`src/rtl/mem_access_stage.sv`:
```
// Memory-access stage: performs LW/SW over a waitrequest data-memory port and
// passes ALU results through, emitting one writeback result or error per instruction.
module mem_access_stage #(
  parameter int TIMEOUT_CYCLES = 0,
  parameter int CNT_W          = 8
) (
  input  logic        clk,
  input  logic        reset_n,
  input  logic        in_valid,
  output logic        in_ready,
  input  logic [5:0]  in_opcode,
  input  logic [5:0]  in_func,
  input  logic [31:0] in_alu_out,
  input  logic [31:0] in_store_data,
  input  logic [4:0]  in_rd,
  output logic [31:0] mem_address,
  output logic        mem_read,
  output logic        mem_write,
  output logic [31:0] mem_writedata,
  input  logic [31:0] mem_readdata,
  input  logic        mem_waitrequest,
  output logic        out_valid,
  output logic [31:0] out_data,
  output logic [4:0]  out_rd,
  output logic        out_reg_write,
  output logic        out_error
);

  typedef enum logic [1:0] {IDLE = 2'd0, READ = 2'd1, WRITE = 2'd2} state_t;

  localparam logic [5:0] OP_RTYPE = 6'b000000;
  localparam logic [5:0] OP_ADDIU = 6'b001001;
  localparam logic [5:0] OP_LW    = 6'b100011;
  localparam logic [5:0] OP_SW    = 6'b101011;
  localparam logic [5:0] FN_ADDU  = 6'b100001;
  localparam logic [5:0] FN_JR    = 6'b001000;

  localparam bit             TO_EN   = (TIMEOUT_CYCLES > 0);
  localparam logic [CNT_W-1:0] TO_LAST = TO_EN ? CNT_W'(TIMEOUT_CYCLES - 1) : '0;

  state_t           state;
  logic [4:0]       rd_p0;
  logic [CNT_W-1:0] wait_cnt;

  logic is_lw, is_sw, is_pass, is_jr, misaligned, timeout_hit;

  assign is_lw       = (in_opcode == OP_LW);
  assign is_sw       = (in_opcode == OP_SW);
  assign is_pass     = (in_opcode == OP_ADDIU) ||
                       ((in_opcode == OP_RTYPE) && (in_func == FN_ADDU));
  assign is_jr       = (in_opcode == OP_RTYPE) && (in_func == FN_JR);
  assign misaligned  = (in_alu_out[1:0] != 2'b00);
  // The abort fires on the TIMEOUT_CYCLES-th consecutive stalled cycle.
  assign timeout_hit = TO_EN && (wait_cnt == TO_LAST);

  assign in_ready  = (state == IDLE);
  assign mem_read  = (state == READ);
  assign mem_write = (state == WRITE);

  always_ff @(posedge clk or negedge reset_n) begin
    if (!reset_n) begin
      state         <= IDLE;
      rd_p0         <= '0;
      wait_cnt      <= '0;
      mem_address   <= '0;
      mem_writedata <= '0;
      out_valid     <= 1'b0;
      out_data      <= '0;
      out_rd        <= '0;
      out_reg_write <= 1'b0;
      out_error     <= 1'b0;
    end else begin
      out_valid <= 1'b0;
      out_error <= 1'b0;
      unique case (state)
        IDLE: begin
          wait_cnt <= '0;
          if (in_valid) begin
            if (is_lw || is_sw) begin
              if (misaligned) begin
                out_error <= 1'b1;
              end else begin
                mem_address   <= in_alu_out;
                mem_writedata <= in_store_data;
                rd_p0         <= in_rd;
                state         <= is_lw ? READ : WRITE;
              end
            end else if (is_pass) begin
              out_valid     <= 1'b1;
              out_data      <= in_alu_out;
              out_rd        <= in_rd;
              out_reg_write <= 1'b1;
            end else if (is_jr) begin
              out_valid     <= 1'b1;
              out_reg_write <= 1'b0;
            end else begin
              out_error <= 1'b1;
            end
          end
        end
        READ: begin
          if (!mem_waitrequest) begin
            out_valid     <= 1'b1;
            out_data      <= mem_readdata;
            out_rd        <= rd_p0;
            out_reg_write <= 1'b1;
            state         <= IDLE;
          end else if (timeout_hit) begin
            out_error <= 1'b1;
            state     <= IDLE;
          end else begin
            wait_cnt <= wait_cnt + 1'b1;
          end
        end
        WRITE: begin
          if (!mem_waitrequest) begin
            out_valid     <= 1'b1;
            out_reg_write <= 1'b0;
            state         <= IDLE;
          end else if (timeout_hit) begin
            out_error <= 1'b1;
            state     <= IDLE;
          end else begin
            wait_cnt <= wait_cnt + 1'b1;
          end
        end
        default: state <= IDLE;
      endcase
    end
  end

endmodule

```
`config.mk`:
```
export PLATFORM = asap7
export DESIGN_NAME = mem_access_stage
export DESIGN_NICKNAME = d
export VERILOG_FILES = /design/src/rtl/mem_access_stage.sv
export SDC_FILE = /design/constraint.sdc
export NUM_CORES = 1
export LEC_CHECK = 0
export BUFFER_PORTS_ARGS = -buffer_cell BUFx2_ASAP7_75t_R
export CORE_ASPECT_RATIO = 0.8
export CORE_MARGIN = 2.5
export CORE_UTILIZATION = 35
export CORNER = TC
export DETAILED_ROUTE_END_ITERATION = 7
export PLACE_DENSITY_LB_ADDON = 0.25
export SLEW_MARGIN = 20
export SYNTH_ARGS = -nofsm -noshare
export SYNTH_HDL_FRONTEND = slang
export SYNTH_SLANG_ARGS = --single-unit
export TNS_END_PERCENT = 100
```
`constraint.sdc`:
```
# times in ps, capacitances in fF
create_clock -name clk -period 262 [get_ports clk]
set_clock_uncertainty 15 [all_clocks]
set_input_delay 39.3 -clock clk [delete_from_list [all_inputs] [get_ports clk]]
set_output_delay 39.3 -clock clk [all_outputs]
set_load 2 [all_outputs]
```
== Word-level counts from Yosys, hierarchy flattened ==
Index checks and enable logic that the tools add are counted.
Storage, ports and cells
  input bits: 117
  output and inout bits: 107
  logic and storage cells: 75
  register bits after elaboration: 111
Operators by class
  muxes and demuxes: 35
  reductions and logical operators: 14
  equal/unequal tests: 16
  bitwise gates (word level): 1
Operators by type and width (number)
  $mux W32: 4
  $pmux W32 S2: 1
  $mux W5: 4
  $eq A6 B6 Y1 const B: 3
  $mux W1: 17
  $eq A6 B4 Y1 const B: 2
  $ne A2 B2 Y1 const B: 6
  $mux W2: 5
  $pmux W5 S2: 1
  $reduce_and A4 Y1: 2
  $logic_not A6 Y1: 1
  $reduce_and A6 Y1: 1
  $reduce_and A5 Y1: 1
  $ne A2 B1 Y1 const B: 2
  $pmux W2 S2: 1
  $reduce_bool A2 Y1: 2
  $ne A3 B1 Y1 const B: 1
  $pmux W1 S3: 1
  $reduce_bool A3 Y1: 1
  $eq A2 B1 Y1 const B: 1
  $eq A2 B2 Y1 const B: 1
  $logic_and A1 B1 Y1: 2
  $logic_not A2 Y1: 1
  $logic_or A1 B1 Y1: 2
  other kinds (3): 3

== Depth between registers and ports, before layout ==
Gate-level depths: netlist of run 1.
  depth after elaboration: 7
  mapped depth: 8
  gate-level depth less buffers: 5

== Worst setup path before layout of run 1 ==
No wires, ideal clock.
  kind: flip-flop to flip-flop
  start: register state[0]
  end: register out_data[10]
  library setup time: 18.8 ps
  buffers on the path: 2
  stages on the path, launching flop included: 8
  slack: -13.6 ps
  data required time: 228.2 ps
  data arrival time: 241.8 ps
  cell sequence: DFFASRHQNx1 INVx1 AO21x1 AO211x2 BUFx6f BUFx12f NAND2x1 OA21x2
Between the ends
  cells in the longest elaborated chain, start to end: 3
  elaborated cells between the ends (all ways): 9
Ends and longest elaborated chain
  start: declaration: RTL line 41  | state_t state;
  start signal: assignment: RTL line 86  | state <= is_lw ? READ : WRITE;
  $eq A2 B1 Y1 or $logic_not A2 Y1 (tied branches): RTL line 75  | unique case (state)
  $ne A2 B2 Y1 (no source line) (tied with other cells)
  $reduce_and A5 Y1 (no source line)
  end signal: assignment: RTL line 90  | out_data <= in_alu_out;
  end signal: assignment: RTL line 104  | out_data <= mem_readdata;
  end: declaration: RTL line 23  | output logic [31:0] out_data,
Several ways; a longest one is shown, not always the timed one.
A chain may end at the register's enable or synchronous reset.

== Final worst setup path of run 1 ==
  start: register state[1]
  end: register mem_writedata[1]
Between the ends
  cells in the longest elaborated chain, start to end: 2
Ends and longest elaborated chain
  $logic_not A2 Y1: RTL line 75
  $reduce_and A4 Y1 (no source line)
  end signal: assignment: RTL line 84  | mem_writedata <= in_store_data;
  end: declaration: RTL line 19  | output logic [31:0] mem_writedata,
No other way between the ends.

==> reports/results.env, run 1 <==
DRT-VIAS-PER-INSTANCE=5.96
YS_ASYNC_SR_FRACTION_PCT=100
AREA_GROWTH_SYN_TO_LAYOUT_PCT=64.0
TIMING.MAX_SLEW.REL_SLACK_PCT=64.7
FINAL_CELL_MIX='400 x BUFx2_ASAP7_75t_R, 111 x DFFASRHQNx1_ASAP7_75t_R, 111 x TIEHIx1_ASAP7_75t_R'
MIN-DELAY-START='mem_readdata[13]'
CLOCKBUFFERDEPTH=2
POSTROUTEANTENNANETS=0
ROUTEDWLPERCELL_UM=2.23
IR_WORST_VDD_mV=3.79
CORE_AREA_UM2=221
GLOBALROUTEOVERFLOWTOTAL=0
DIE_AREA_UM2=403
DESIGN_AREA_UM2=130
INITIAL_CORE_UTIL_PCT=35.8
CRITPATHCAPTURETYPE='flop'
VIOLATIONS_IN_THE_FINAL_REPORTS='setup timing'
FINALPOWER_mW=1.45
LEADING_CELL_TYPE_IN_THE_LAYOUT_FILL_AND_TAPS_EXCLUDED='BUFx2_ASAP7_75t_R'
TIMING.CRITICAL_PATH.SLOWEST_CELL_DELAY_PS=65
PATH_BUF_INV=4
IOPINCOUNT=224
SEQCELLAREA_UM2=42.1
ANTENNA_CELLS_INSERTED=0
TIGHTEST_SLEW_PS=113
WORST-SETUP-PATH-TYPE='reg2reg'
GP_CONGESTION=0.551
GRT_FIRST_PASS_WIRELENGTH_MM=3.78
COUNT_OF_FILL_CELLS_ADDED_DURING_FILLER_INSERTION=1173
DRIVE_GT1_SHARE_PCT=51.8
GRT_SETUP_UNREPAIRED='yes'
NET_COUNT_REPORTED_AT_FINISH=1252
DETAIL_ROUTE.WIRELENGTH_MM=2.76
CLOCK_TREE.HTREE_LEVEL_COUNT=3
PERIOD_NEEDED_PS=285
TIMING.FINAL.WS_SETUP_PS=-23.1
CELL_COUNT_AFTER_SYNTHESIS=571
PLACED_AREA_UM2=104
MAXIMUM_NUMBER_OF_PINS_ON_ONE_NET_BEFORE_GLOBAL_ROUTE_REPAIR=51
CP_DATA_REQUIRED_TIME_PS=313
START_KIND='flop'
ROOT_BUFFER='BUFx4_ASAP7_75t_R'
FINAL.HOLD.WORST_SLACK_PS=2.92
SYNTH_TOP_FLOP_CELL='DFFASRHQNx1_ASAP7_75t_R'
STATUS='finished with violations'
CP_SLOWEST_CELL='DFFASRHQNx1_ASAP7_75t_R'
TRITONCTS_NUM_SINKS=111
FIRST_PASS_ITERS=4
YS.WARNINGS.COUNT=1
MAXCLOCKFREQUENCY_MHz=3510
MULTIINPUTGATEAREA_UM2=32.1
GRT_PASS1_VIAS=6456
REG2REG_FROM='state[1]'
YOSYS.AREA.TOP_TYPE='DFFASRHQNx1_ASAP7_75t_R'
POST_SYNTH_NUM_CELL_TYPES=26
SYNTH_TOP_AREA_SHARE_PCT=53.1
CRITICAL_PATH.TOP_DELAY_FAMILY='buffers and inverters'
WORST_SETUP_HOLD_PATH_CLK_SLEW_PS=34
WORSTPATHARRIVAL_PS=336
POST-PLACE-WS_PS=-34.4
MIN_PERIOD_OVER_PERIOD_PCT=109
TIMING.CRITICAL_PATH.FROM='state[1]'
DR.FIRST_ITER.DRC_COUNT=202
GROUTE.USAGE.OVERALL_PCT=7.50
DRC=0
DIE-HEIGHT_UM=18.5
CRITPATHMAXFANOUT=8
POST_SYNTH_MAIN_AREA_CONTRIBUTORS='DFFASRHQNx1_ASAP7_75t_R 53%, AO21x1_ASAP7_75t_R 11%, NOR2x1_ASAP7_75t_R 8.2%'
ROUTED-VIA-COUNT=7384
CRIT_CHAIN='BUFx3, AND2x4, AND5x2, BUFx6f, BUFx12f, BUFx12f, NOR2x2, AO21x1'
SYNTH_SEQUENTIAL_AREA_RATIO_PCT=53.1
CLKLATENCYLATEPIN_PS=71
ROW_COUNT=49
CHIPWIDTH_UM=21.8
SYN_AREA_PER_CELL_UM2=0.139
YOSYS_REGISTER_BITS=111
MAXSLEWVIOLCOUNT=0
POWERDENSITY_mW_PER_MM2=11200
SETUP_VIOLATIONS=104
MIN-DELAY-PATH-CLASS='in2reg'
PORT-BUFFER-COUNT=223
P_LEAK_nW=116
MAPPEDNETLISTAREA_UM2=79.2
DRV.MAX_CAP_VIOLATION_COUNT=0
CTS_MADE_BUFFERS=9
COUNT_OF_FINAL_HOLD_CHECK_VIOLATIONS=0
TRITONCTS='built'
CP_COMMON_CELL='BUFx12f_ASAP7_75t_R'
FIN_TNS_SETUP_PS=-1254
POST-DP-HPWL_MM=1.87
==> cell type report <==
cell class	instances	area share [%]
multi-input combinational	315	24.7
sequential	111	32.4
timing repair buffer	475	31.3
tap	98	2.20
clock buffer	11	0.998
clock inverter	5	0.909
inverter	112	3.81
tie	111	3.74
==> power breakdown <==
part | switching (mW) | internal [mW]
registers | 0.0875 | 0.569
logic | 0.220 | 0.287
clock network | 0.183 | 0.105
==> layer usage <==
metal  up-vias  global-route usage [%]  routed length (um)  share of wire [%]
M1        2801                       -                   -                  -
M5           2                    3.35                 196                7.1
M6           0                       0                   0                  0
M3         583                    12.6                1140                 41
M7           -                       0                   0                  0
M2        3858                    16.0                 983                 36
M4         140                    5.34                 441                 16
==> registers in the layout (all words and copies together), names as in the netlist <==
| signal | cells |
|---|---|
| out_rd | 5 |
| mem_writedata | 32 |
| out_data | 32 |
| state | 2 |
| out_reg_write | 1 |
| mem_address | 32 |
| out_error | 1 |
| rd_p0 | 5 |
| out_valid | 1 |
==> stage by stage <==
stage	util (%)	std cells
floorplan	-	681
CTS	54.6	1193
global placement	46.9	1003
detailed placement	46.9	1003
finish	58.7	1238
global route	58.7	1238
==> path summary, 6_finish.rpt <==
| kind | endpoint | slack [ps] | depth (start not counted) |
|---|---|---|---|
| min in group asynchronous | mem_writedata[19] | 16 | 5 |
| max in group asynchronous | out_data[30] | 156 | 5 |
| worst min register to register | out_reg_write | 40 | 1 |
| worst max-delay path | mem_writedata[1] | -23 | 8 |
| worst min-delay path | out_data[13] | 3 | 4 |
| worst max register to register | mem_writedata[1] | -23 | 8 |
==> cell families (layout without fill, tap and decap cells) <==
family,count (synthesis),in the layout,synth area share [%]
other cells,1,111,0.0552
buf+inv,146,603,10.7
simple gates,163,163,18.4
flops,111,111,53.1
compound gates,150,152,17.8
==> what timing repair did <==
item,4_1_cts,5_1_grt
hold buffers,159,20
cloned,8,12
endpoints found under the hold margin,130,20
resized for setup,43,92
setup buffers,7,15
pin swaps,14,22
setup endpoints to repair,80,112
==> synth_stat cells (3+ instances only) <==
library cell             instances
BUFx2_ASAP7_75t_R               13
AO21x1_ASAP7_75t_R             104
OA21x2_ASAP7_75t_R              40
NAND2x1_ASAP7_75t_R             40
BUFx6f_ASAP7_75t_R               7
DFFASRHQNx1_ASAP7_75t_R        111
INVx1_ASAP7_75t_R              112
AND3x1_ASAP7_75t_R              32
NOR2x1_ASAP7_75t_R              74
BUFx3_ASAP7_75t_R               12
AND2x2_ASAP7_75t_R               3
OR4x1_ASAP7_75t_R                3
==> worst register-to-register path, stage by stage, from the launching register on <==
cell	delay, ps
DFFASRHQNx1_ASAP7_75t_R	65
BUFx3_ASAP7_75t_R	25
AND2x4_ASAP7_75t_R	21
AND5x2_ASAP7_75t_R	46
BUFx6f_ASAP7_75t_R	23
BUFx12f_ASAP7_75t_R	20
BUFx12f_ASAP7_75t_R	31
NOR2x2_ASAP7_75t_R	11
AO21x1_ASAP7_75t_R	25
No activity file was read; power rests on OpenSTA's default activity.
==> run 2, diff against run 1 <==
- clock period: 262 -> 310 ps (I/O delays scaled with it)
==> run 2 against run 1 <==
The flow now finishes without violations. Routed wire length down 9.8%. Critical endpoint is now mem_read. Critical path depth decreased by 3. Total power shrank 20%. Worst hold slack improved by 1.3 ps. Register-to-register slack improved by 46 ps. First-iteration DRC count is 5.4% lower. Flip-flop and latch count did not move.
==> reports/results.env, run 2 (synthesized netlist as in run 1, its figures left out) <==
STATUS='finished clean'
GROUTE.USAGE.OVERALL_PCT=7.21  # -0.29 points
DRT-VIAS-PER-INSTANCE=5.94  # -0.33%
GLOBALROUTEOVERFLOWTOTAL=0  # unchanged
CP_SLOWEST_CELL='DFFASRHQNx1_ASAP7_75t_R'
NET_COUNT_REPORTED_AT_FINISH=1168  # -6.7%
CTS_MADE_BUFFERS=9  # unchanged
FIRST_PASS_ITERS=4  # unchanged
LEADING_CELL_TYPE_IN_THE_LAYOUT_FILL_AND_TAPS_EXCLUDED='BUFx2_ASAP7_75t_R'
TRITONCTS='built'
START_KIND='flop'
FINAL_CELL_MIX='367 x BUFx2_ASAP7_75t_R, 111 x INVx1_ASAP7_75t_R, 111 x DFFASRHQNx1_ASAP7_75t_R, 111 x TIEHIx1_ASAP7_75t_R, 104 x AO21x1_ASAP7_75t_R'
DRIVE_GT1_SHARE_PCT=43.4  # -8.5 points
PLACED_AREA_UM2=103  # -1.1%
CLOCK_TREE.HTREE_LEVEL_COUNT=3  # unchanged
TIGHTEST_SLEW_PS=153  # +39.7 ps
WORSTPATHARRIVAL_PS=239  # -98 ps
WORST_SETUP_HOLD_PATH_CLK_SLEW_PS=33  # about the same
INITIAL_CORE_UTIL_PCT=35.8  # unchanged
PORT-BUFFER-COUNT=223  # unchanged
CHIPWIDTH_UM=21.8  # unchanged
TIMING.MAX_SLEW.REL_SLACK_PCT=52.3  # -12 points
ROOT_BUFFER='BUFx4_ASAP7_75t_R'
DETAIL_ROUTE.WIRELENGTH_MM=2.49  # -9.8%
ROUTEDWLPERCELL_UM=2.16  # -3.2%
SETUP_VIOLATIONS=0  # -100%
CP_DATA_REQUIRED_TIME_PS=249  # -65 ps
ANTENNA_CELLS_INSERTED=0  # unchanged
FINALPOWER_mW=1.16  # -20%
DIE_AREA_UM2=403  # unchanged
CRIT_CHAIN='INVx2, NAND2x1, BUFx6f, INVx1, BUFx2'
CRITPATHCAPTURETYPE='primary output'
AREA_GROWTH_SYN_TO_LAYOUT_PCT=44.9
DRC=0  # unchanged
FINAL.HOLD.WORST_SLACK_PS=4.19  # +1.27 ps
COUNT_OF_FINAL_HOLD_CHECK_VIOLATIONS=0  # unchanged
MAXIMUM_NUMBER_OF_PINS_ON_ONE_NET_BEFORE_GLOBAL_ROUTE_REPAIR=33  # -35%
POSTROUTEANTENNANETS=0  # unchanged
MAXSLEWVIOLCOUNT=0  # unchanged
ROUTED-VIA-COUNT=6860  # -7.1%
POWERDENSITY_mW_PER_MM2=10100  # -9.9%
MIN_PERIOD_OVER_PERIOD_PCT=96.8
TRITONCTS_NUM_SINKS=111  # unchanged
MIN-DELAY-PATH-CLASS='in2async'
REG.LARGEST.LIST='mem_address (32), mem_writedata (32), out_data (32)'
FIN_TNS_SETUP_PS=0  # +1254 ps
GP_CONGESTION=0.544  # -1.3%
DESIGN_AREA_UM2=115  # -12%
IR_WORST_VDD_mV=2.99  # -21%
WORST-SETUP-PATH-TYPE='reg2out'
DIE-HEIGHT_UM=18.5  # unchanged
PERIOD_NEEDED_PS=300
CLKLATENCYLATEPIN_PS=67  # -4 ps
IOPINCOUNT=224  # unchanged
ROW_COUNT=49  # unchanged
DR.FIRST_ITER.DRC_COUNT=191  # -5.4%
GRT_PASS1_VIAS=6232  # -3.5%
TIMING.CRITICAL_PATH.SLOWEST_CELL_DELAY_PS=69  # +4 ps
CRITPATHMAXFANOUT=12  # +4
DRV.MAX_CAP_VIOLATION_COUNT=0  # unchanged
CLOCKBUFFERDEPTH=2  # unchanged
P_LEAK_nW=86.6  # -26%
POST-DP-HPWL_MM=1.88  # +0.72%
MAXCLOCKFREQUENCY_MHz=3330
CORE_AREA_UM2=221  # unchanged
GRT_FIRST_PASS_WIRELENGTH_MM=3.63  # -3.9%
run 2: cell count changes in the layout (fill, tap and decap cells not counted), sizes merged:
cell / previous run / this run
BUF: 486 / 405
INV: 114 / 116
AO211: 4 / 2
CKINVDC: 3 / 0
run 2: area by class of cell:
type | count | area, um2
inverters | 112 | 4.91
repair buffers | 393 | 29.9
clock inverters | 4 | 0.379
multi-input cells | 313 | 28.7
clock buffers | 12 | 1.14
well taps | 98 | 2.86
tie cells | 111 | 4.86
flip-flops and latches | 111 | 42.1
fillers | 1207 | 107
run 2: metal layers:
layer,GRT usage (%),routed length (um)
M2,14.8,858
M5,3.05,178
M4,5.30,407
M6,0,0
M7,0,0
M3,12.6,1040
run 2: per-stage QoR:
step	std cells	worst slack [ps]	utilization (%)
after CTS	1152	2.28	51.8
final	1154	9.88	51.8
after detailed placement	993	4.40	46.3
after global placement	993	5.70	46.3
after floorplan	681	34.4	-
after global routing	1154	-3.19	51.8
run 2: worst max-delay path, delay by kind of cell (launching register included):
family                 cells  cell delay (ps)
buffers and inverters      4               77
AND/OR/NAND/NOR            1               24
flip-flops                 1               69
run 2: final timing paths:
kind	startpoint	endpoint	slack, ps	cells past startpoint
worst max register to register	state[0]	rd_p0[4]	23	7
worst min register to register	out_reg_write	out_reg_write	41	1
max in group asynchronous	reset_n	mem_writedata[13]	172	5
worst min-delay path	reset_n	mem_writedata[22]	4	4
min in group clk	in_alu_out[1]	out_data[1]	4	3
worst max-delay path	state[0]	mem_read	10	5
run 2: power by group:
group	internal [mW]	leakage, nW	switching (mW)
logic	0.219	63.9	0.182
clock network	0.0694	1.74	0.143
registers	0.481	20.9	0.0599
total	0.770	86.6	0.385
run 2: what timing repair did:
item	4_1_cts	5_1_grt
hold buffers	141	0
pin swaps	0	0
resized for setup	0	1
endpoints found under the setup margin	1	1
setup buffers	2	1
hold endpoints to repair	115	0
gates cloned	0	1
==> run 3, diff against run 2 <==
- CTS_BUF_LIST: default -> BUFx4_ASAP7_75t_R
==> run 3 against run 2 <==
Clock power increased by 3%. Non-clock buffer count increased by 2. Register-to-register slack lost 6 ps. Design area is 0.25% higher. Combinational power barely moved. Global-route usage is essentially flat. Worst setup slack improved by 4.3 ps. Total power grew 0.69%. Final cell count rose by 0.17%. Worst hold slack better by 6.3 ps. Sequential share of layout area shrank 0.093 points. Sequential power about the same. Largest cell class unchanged. Largest power group unchanged.
==> reports/results.env, run 3 (synthesized netlist as in run 1, its figures left out) <==
COUNT_OF_FILL_CELLS_ADDED_DURING_FILLER_INSERTION=1192  # -1.2%
CLKLATENCYLATEPIN_PS=68  # about the same
FIN_TNS_SETUP_PS=0  # unchanged
DRV.MAX_CAP_VIOLATION_COUNT=0  # unchanged
GROUTE.USAGE.OVERALL_PCT=7.21  # about the same
POSTROUTEANTENNANETS=0  # unchanged
CTS_MADE_BUFFERS=9  # unchanged
PERIOD_NEEDED_PS=296  # -4.27 ps
CLOCK_TREE.HTREE_LEVEL_COUNT=3  # unchanged
IR_WORST_VDD_mV=2.52  # -16%
DR.FIRST_ITER.DRC_COUNT=207  # +8.4%
CRITPATHMAXFANOUT=5  # -7
ROOT_BUFFER='BUFx4_ASAP7_75t_R'
PORT-BUFFER-COUNT=223  # unchanged
ROUTEDWLPERCELL_UM=2.15  # -0.33%
ROUTED-VIA-COUNT=6846  # -0.20%
START_KIND='flop'
GP_CONGESTION=0.544  # unchanged
MIN-DELAY-PATH-CLASS='in2reg'
LEADING_CELL_TYPE_IN_THE_LAYOUT_FILL_AND_TAPS_EXCLUDED='BUFx2_ASAP7_75t_R'
WORST-SETUP-PATH-TYPE='reg2out'
DRT-VIAS-PER-INSTANCE=5.92  # -0.38%
CLOCKBUFFERDEPTH=2  # unchanged
FINALPOWER_mW=1.16  # +0.69%
TIMING.FINAL.WS_SETUP_PS=14.2  # +4.27 ps
CHIPWIDTH_UM=21.8  # unchanged
FINALCOREUTILIZATION_PCT=52.0  # +0.13 points
POST-PLACE-WS_PS=4.40  # unchanged
WORST_SETUP_HOLD_PATH_CLK_SLEW_PS=33  # about the same
GRT_PASS1_VIAS=6221  # -0.18%
REG.LARGEST.LIST='mem_address (32), mem_writedata (32), out_data (32)'
INITIAL_CORE_UTIL_PCT=35.8  # unchanged
FIRST_PASS_ITERS=4  # unchanged
COUNT_OF_FINAL_HOLD_CHECK_VIOLATIONS=0  # unchanged
NET_COUNT_REPORTED_AT_FINISH=1170  # +0.17%
FINAL_CELL_MIX='366 x BUFx2_ASAP7_75t_R, 111 x INVx1_ASAP7_75t_R, 111 x DFFASRHQNx1_ASAP7_75t_R, 111 x TIEHIx1_ASAP7_75t_R, 104 x AO21x1_ASAP7_75t_R'
ANTENNA_CELLS_INSERTED=0  # unchanged
TRITONCTS_NUM_SINKS=111  # unchanged
CORE_AREA_UM2=221  # unchanged
ROW_COUNT=49  # unchanged
DRIVE_GT1_SHARE_PCT=43.6  # +0.20 points
CRITPATHCAPTURETYPE='primary output'
DRC=0  # unchanged
DIE-HEIGHT_UM=18.5  # unchanged
MAXSLEWVIOLCOUNT=0  # unchanged
GRT_SETUP_UNREPAIRED='no'
TRITONCTS='built'
DIE_AREA_UM2=403  # unchanged
MAXIMUM_NUMBER_OF_PINS_ON_ONE_NET_BEFORE_GLOBAL_ROUTE_REPAIR=34  # +3.0%
POST-DP-HPWL_MM=1.88  # unchanged
IOPINCOUNT=224  # unchanged
P_LEAK_nW=87.0  # +0.46%
MIN_PERIOD_OVER_PERIOD_PCT=95.4  # -1.4 points
MAXCLOCKFREQUENCY_MHz=3380  # +1.4%
GRT_FIRST_PASS_WIRELENGTH_MM=3.62  # -0.11%
POWERDENSITY_mW_PER_MM2=10100  # +0.44%
GLOBALROUTEOVERFLOWTOTAL=0  # unchanged
SETUP_VIOLATIONS=0  # unchanged
WORSTPATHARRIVAL_PS=234  # -4 ps
STATUS='finished clean'
AREA_GROWTH_SYN_TO_LAYOUT_PCT=45.2
TIMING.MAX_SLEW.REL_SLACK_PCT=50.3  # -1.9 points
TIGHTEST_SLEW_PS=159  # +6.20 ps
DETAIL_ROUTE.WIRELENGTH_MM=2.48  # -0.16%
CP_DATA_REQUIRED_TIME_PS=249  # about the same
FINAL.HOLD.WORST_SLACK_PS=10.5  # +6.31 ps
[run 3: cell types whose count changed in the layout (fill, tap and decap cells not counted), sizes merged]
cell	previous run	this run
BUF	405	407
[run 3: through the flow]
step	area, um2	instances
finish	115	1156
global route	115	1156
CTS	115	1152
detailed placement	103	993
global placement	103	993
floorplan	84.1	681
[run 3: critical path: stages (launching register included)]
cell                     delay [ps]
DFFASRHQNx1_ASAP7_75t_R          74
BUFx3_ASAP7_75t_R                31
INVx1_ASAP7_75t_R                18
AND2x2_ASAP7_75t_R               22
BUFx2_ASAP7_75t_R                21
[run 3: final timing paths]
path                                   start                end  slack (ps)  depth (start not counted)
hold reg to reg                out_reg_write      out_reg_write          41                          1
max in group asynchronous            reset_n  mem_writedata[22]         155                          6
setup reg to reg                    state[1]  mem_writedata[25]          17                          7
hold / removal             in_store_data[10]  mem_writedata[10]          10                          4
min in group asynchronous            reset_n    mem_address[16]          18                          5
setup / recovery                    state[1]          mem_write          14                          4
[run 3: area by class of cell]
class                           count  area [um2]  share of cell area (%)
Sequential cell                   111        42.1                    36.6
Timing Repair Buffer              395        30.0                    26.1
Multi-Input combinational cell    313        28.7                    25.0
Inverter                          112        4.91                    4.27
Tie cell                          111        4.86                    4.22
Tap cell                           98        2.86                    2.48
Clock buffer                       12        1.22                    1.06
Clock inverter                      4       0.379                   0.329
[run 3: layer usage]
layer	track usage (%)	part of all wire, %	wire [um]
M3	12.6	42	1050
M6	0	0	0
M7	0	0	0
M5	3.13	7.1	177
M4	5.29	16	398
M2	14.8	35	861
[run 3: what timing repair did]
action,4_1_cts,5_1_grt
pin swaps,0,0
setup endpoints to repair,1,1
gates resized for setup,0,2
hold buffers,141,2
endpoints found under the hold margin,116,4
gates cloned,0,1
setup buffers,2,1
[run 3: power by group]
group | total (mW) | internal [mW] | switching [mW]
logic | 0.402 | 0.220 | 0.183
registers | 0.541 | 0.481 | 0.0599
clock network | 0.220 | 0.0769 | 0.143
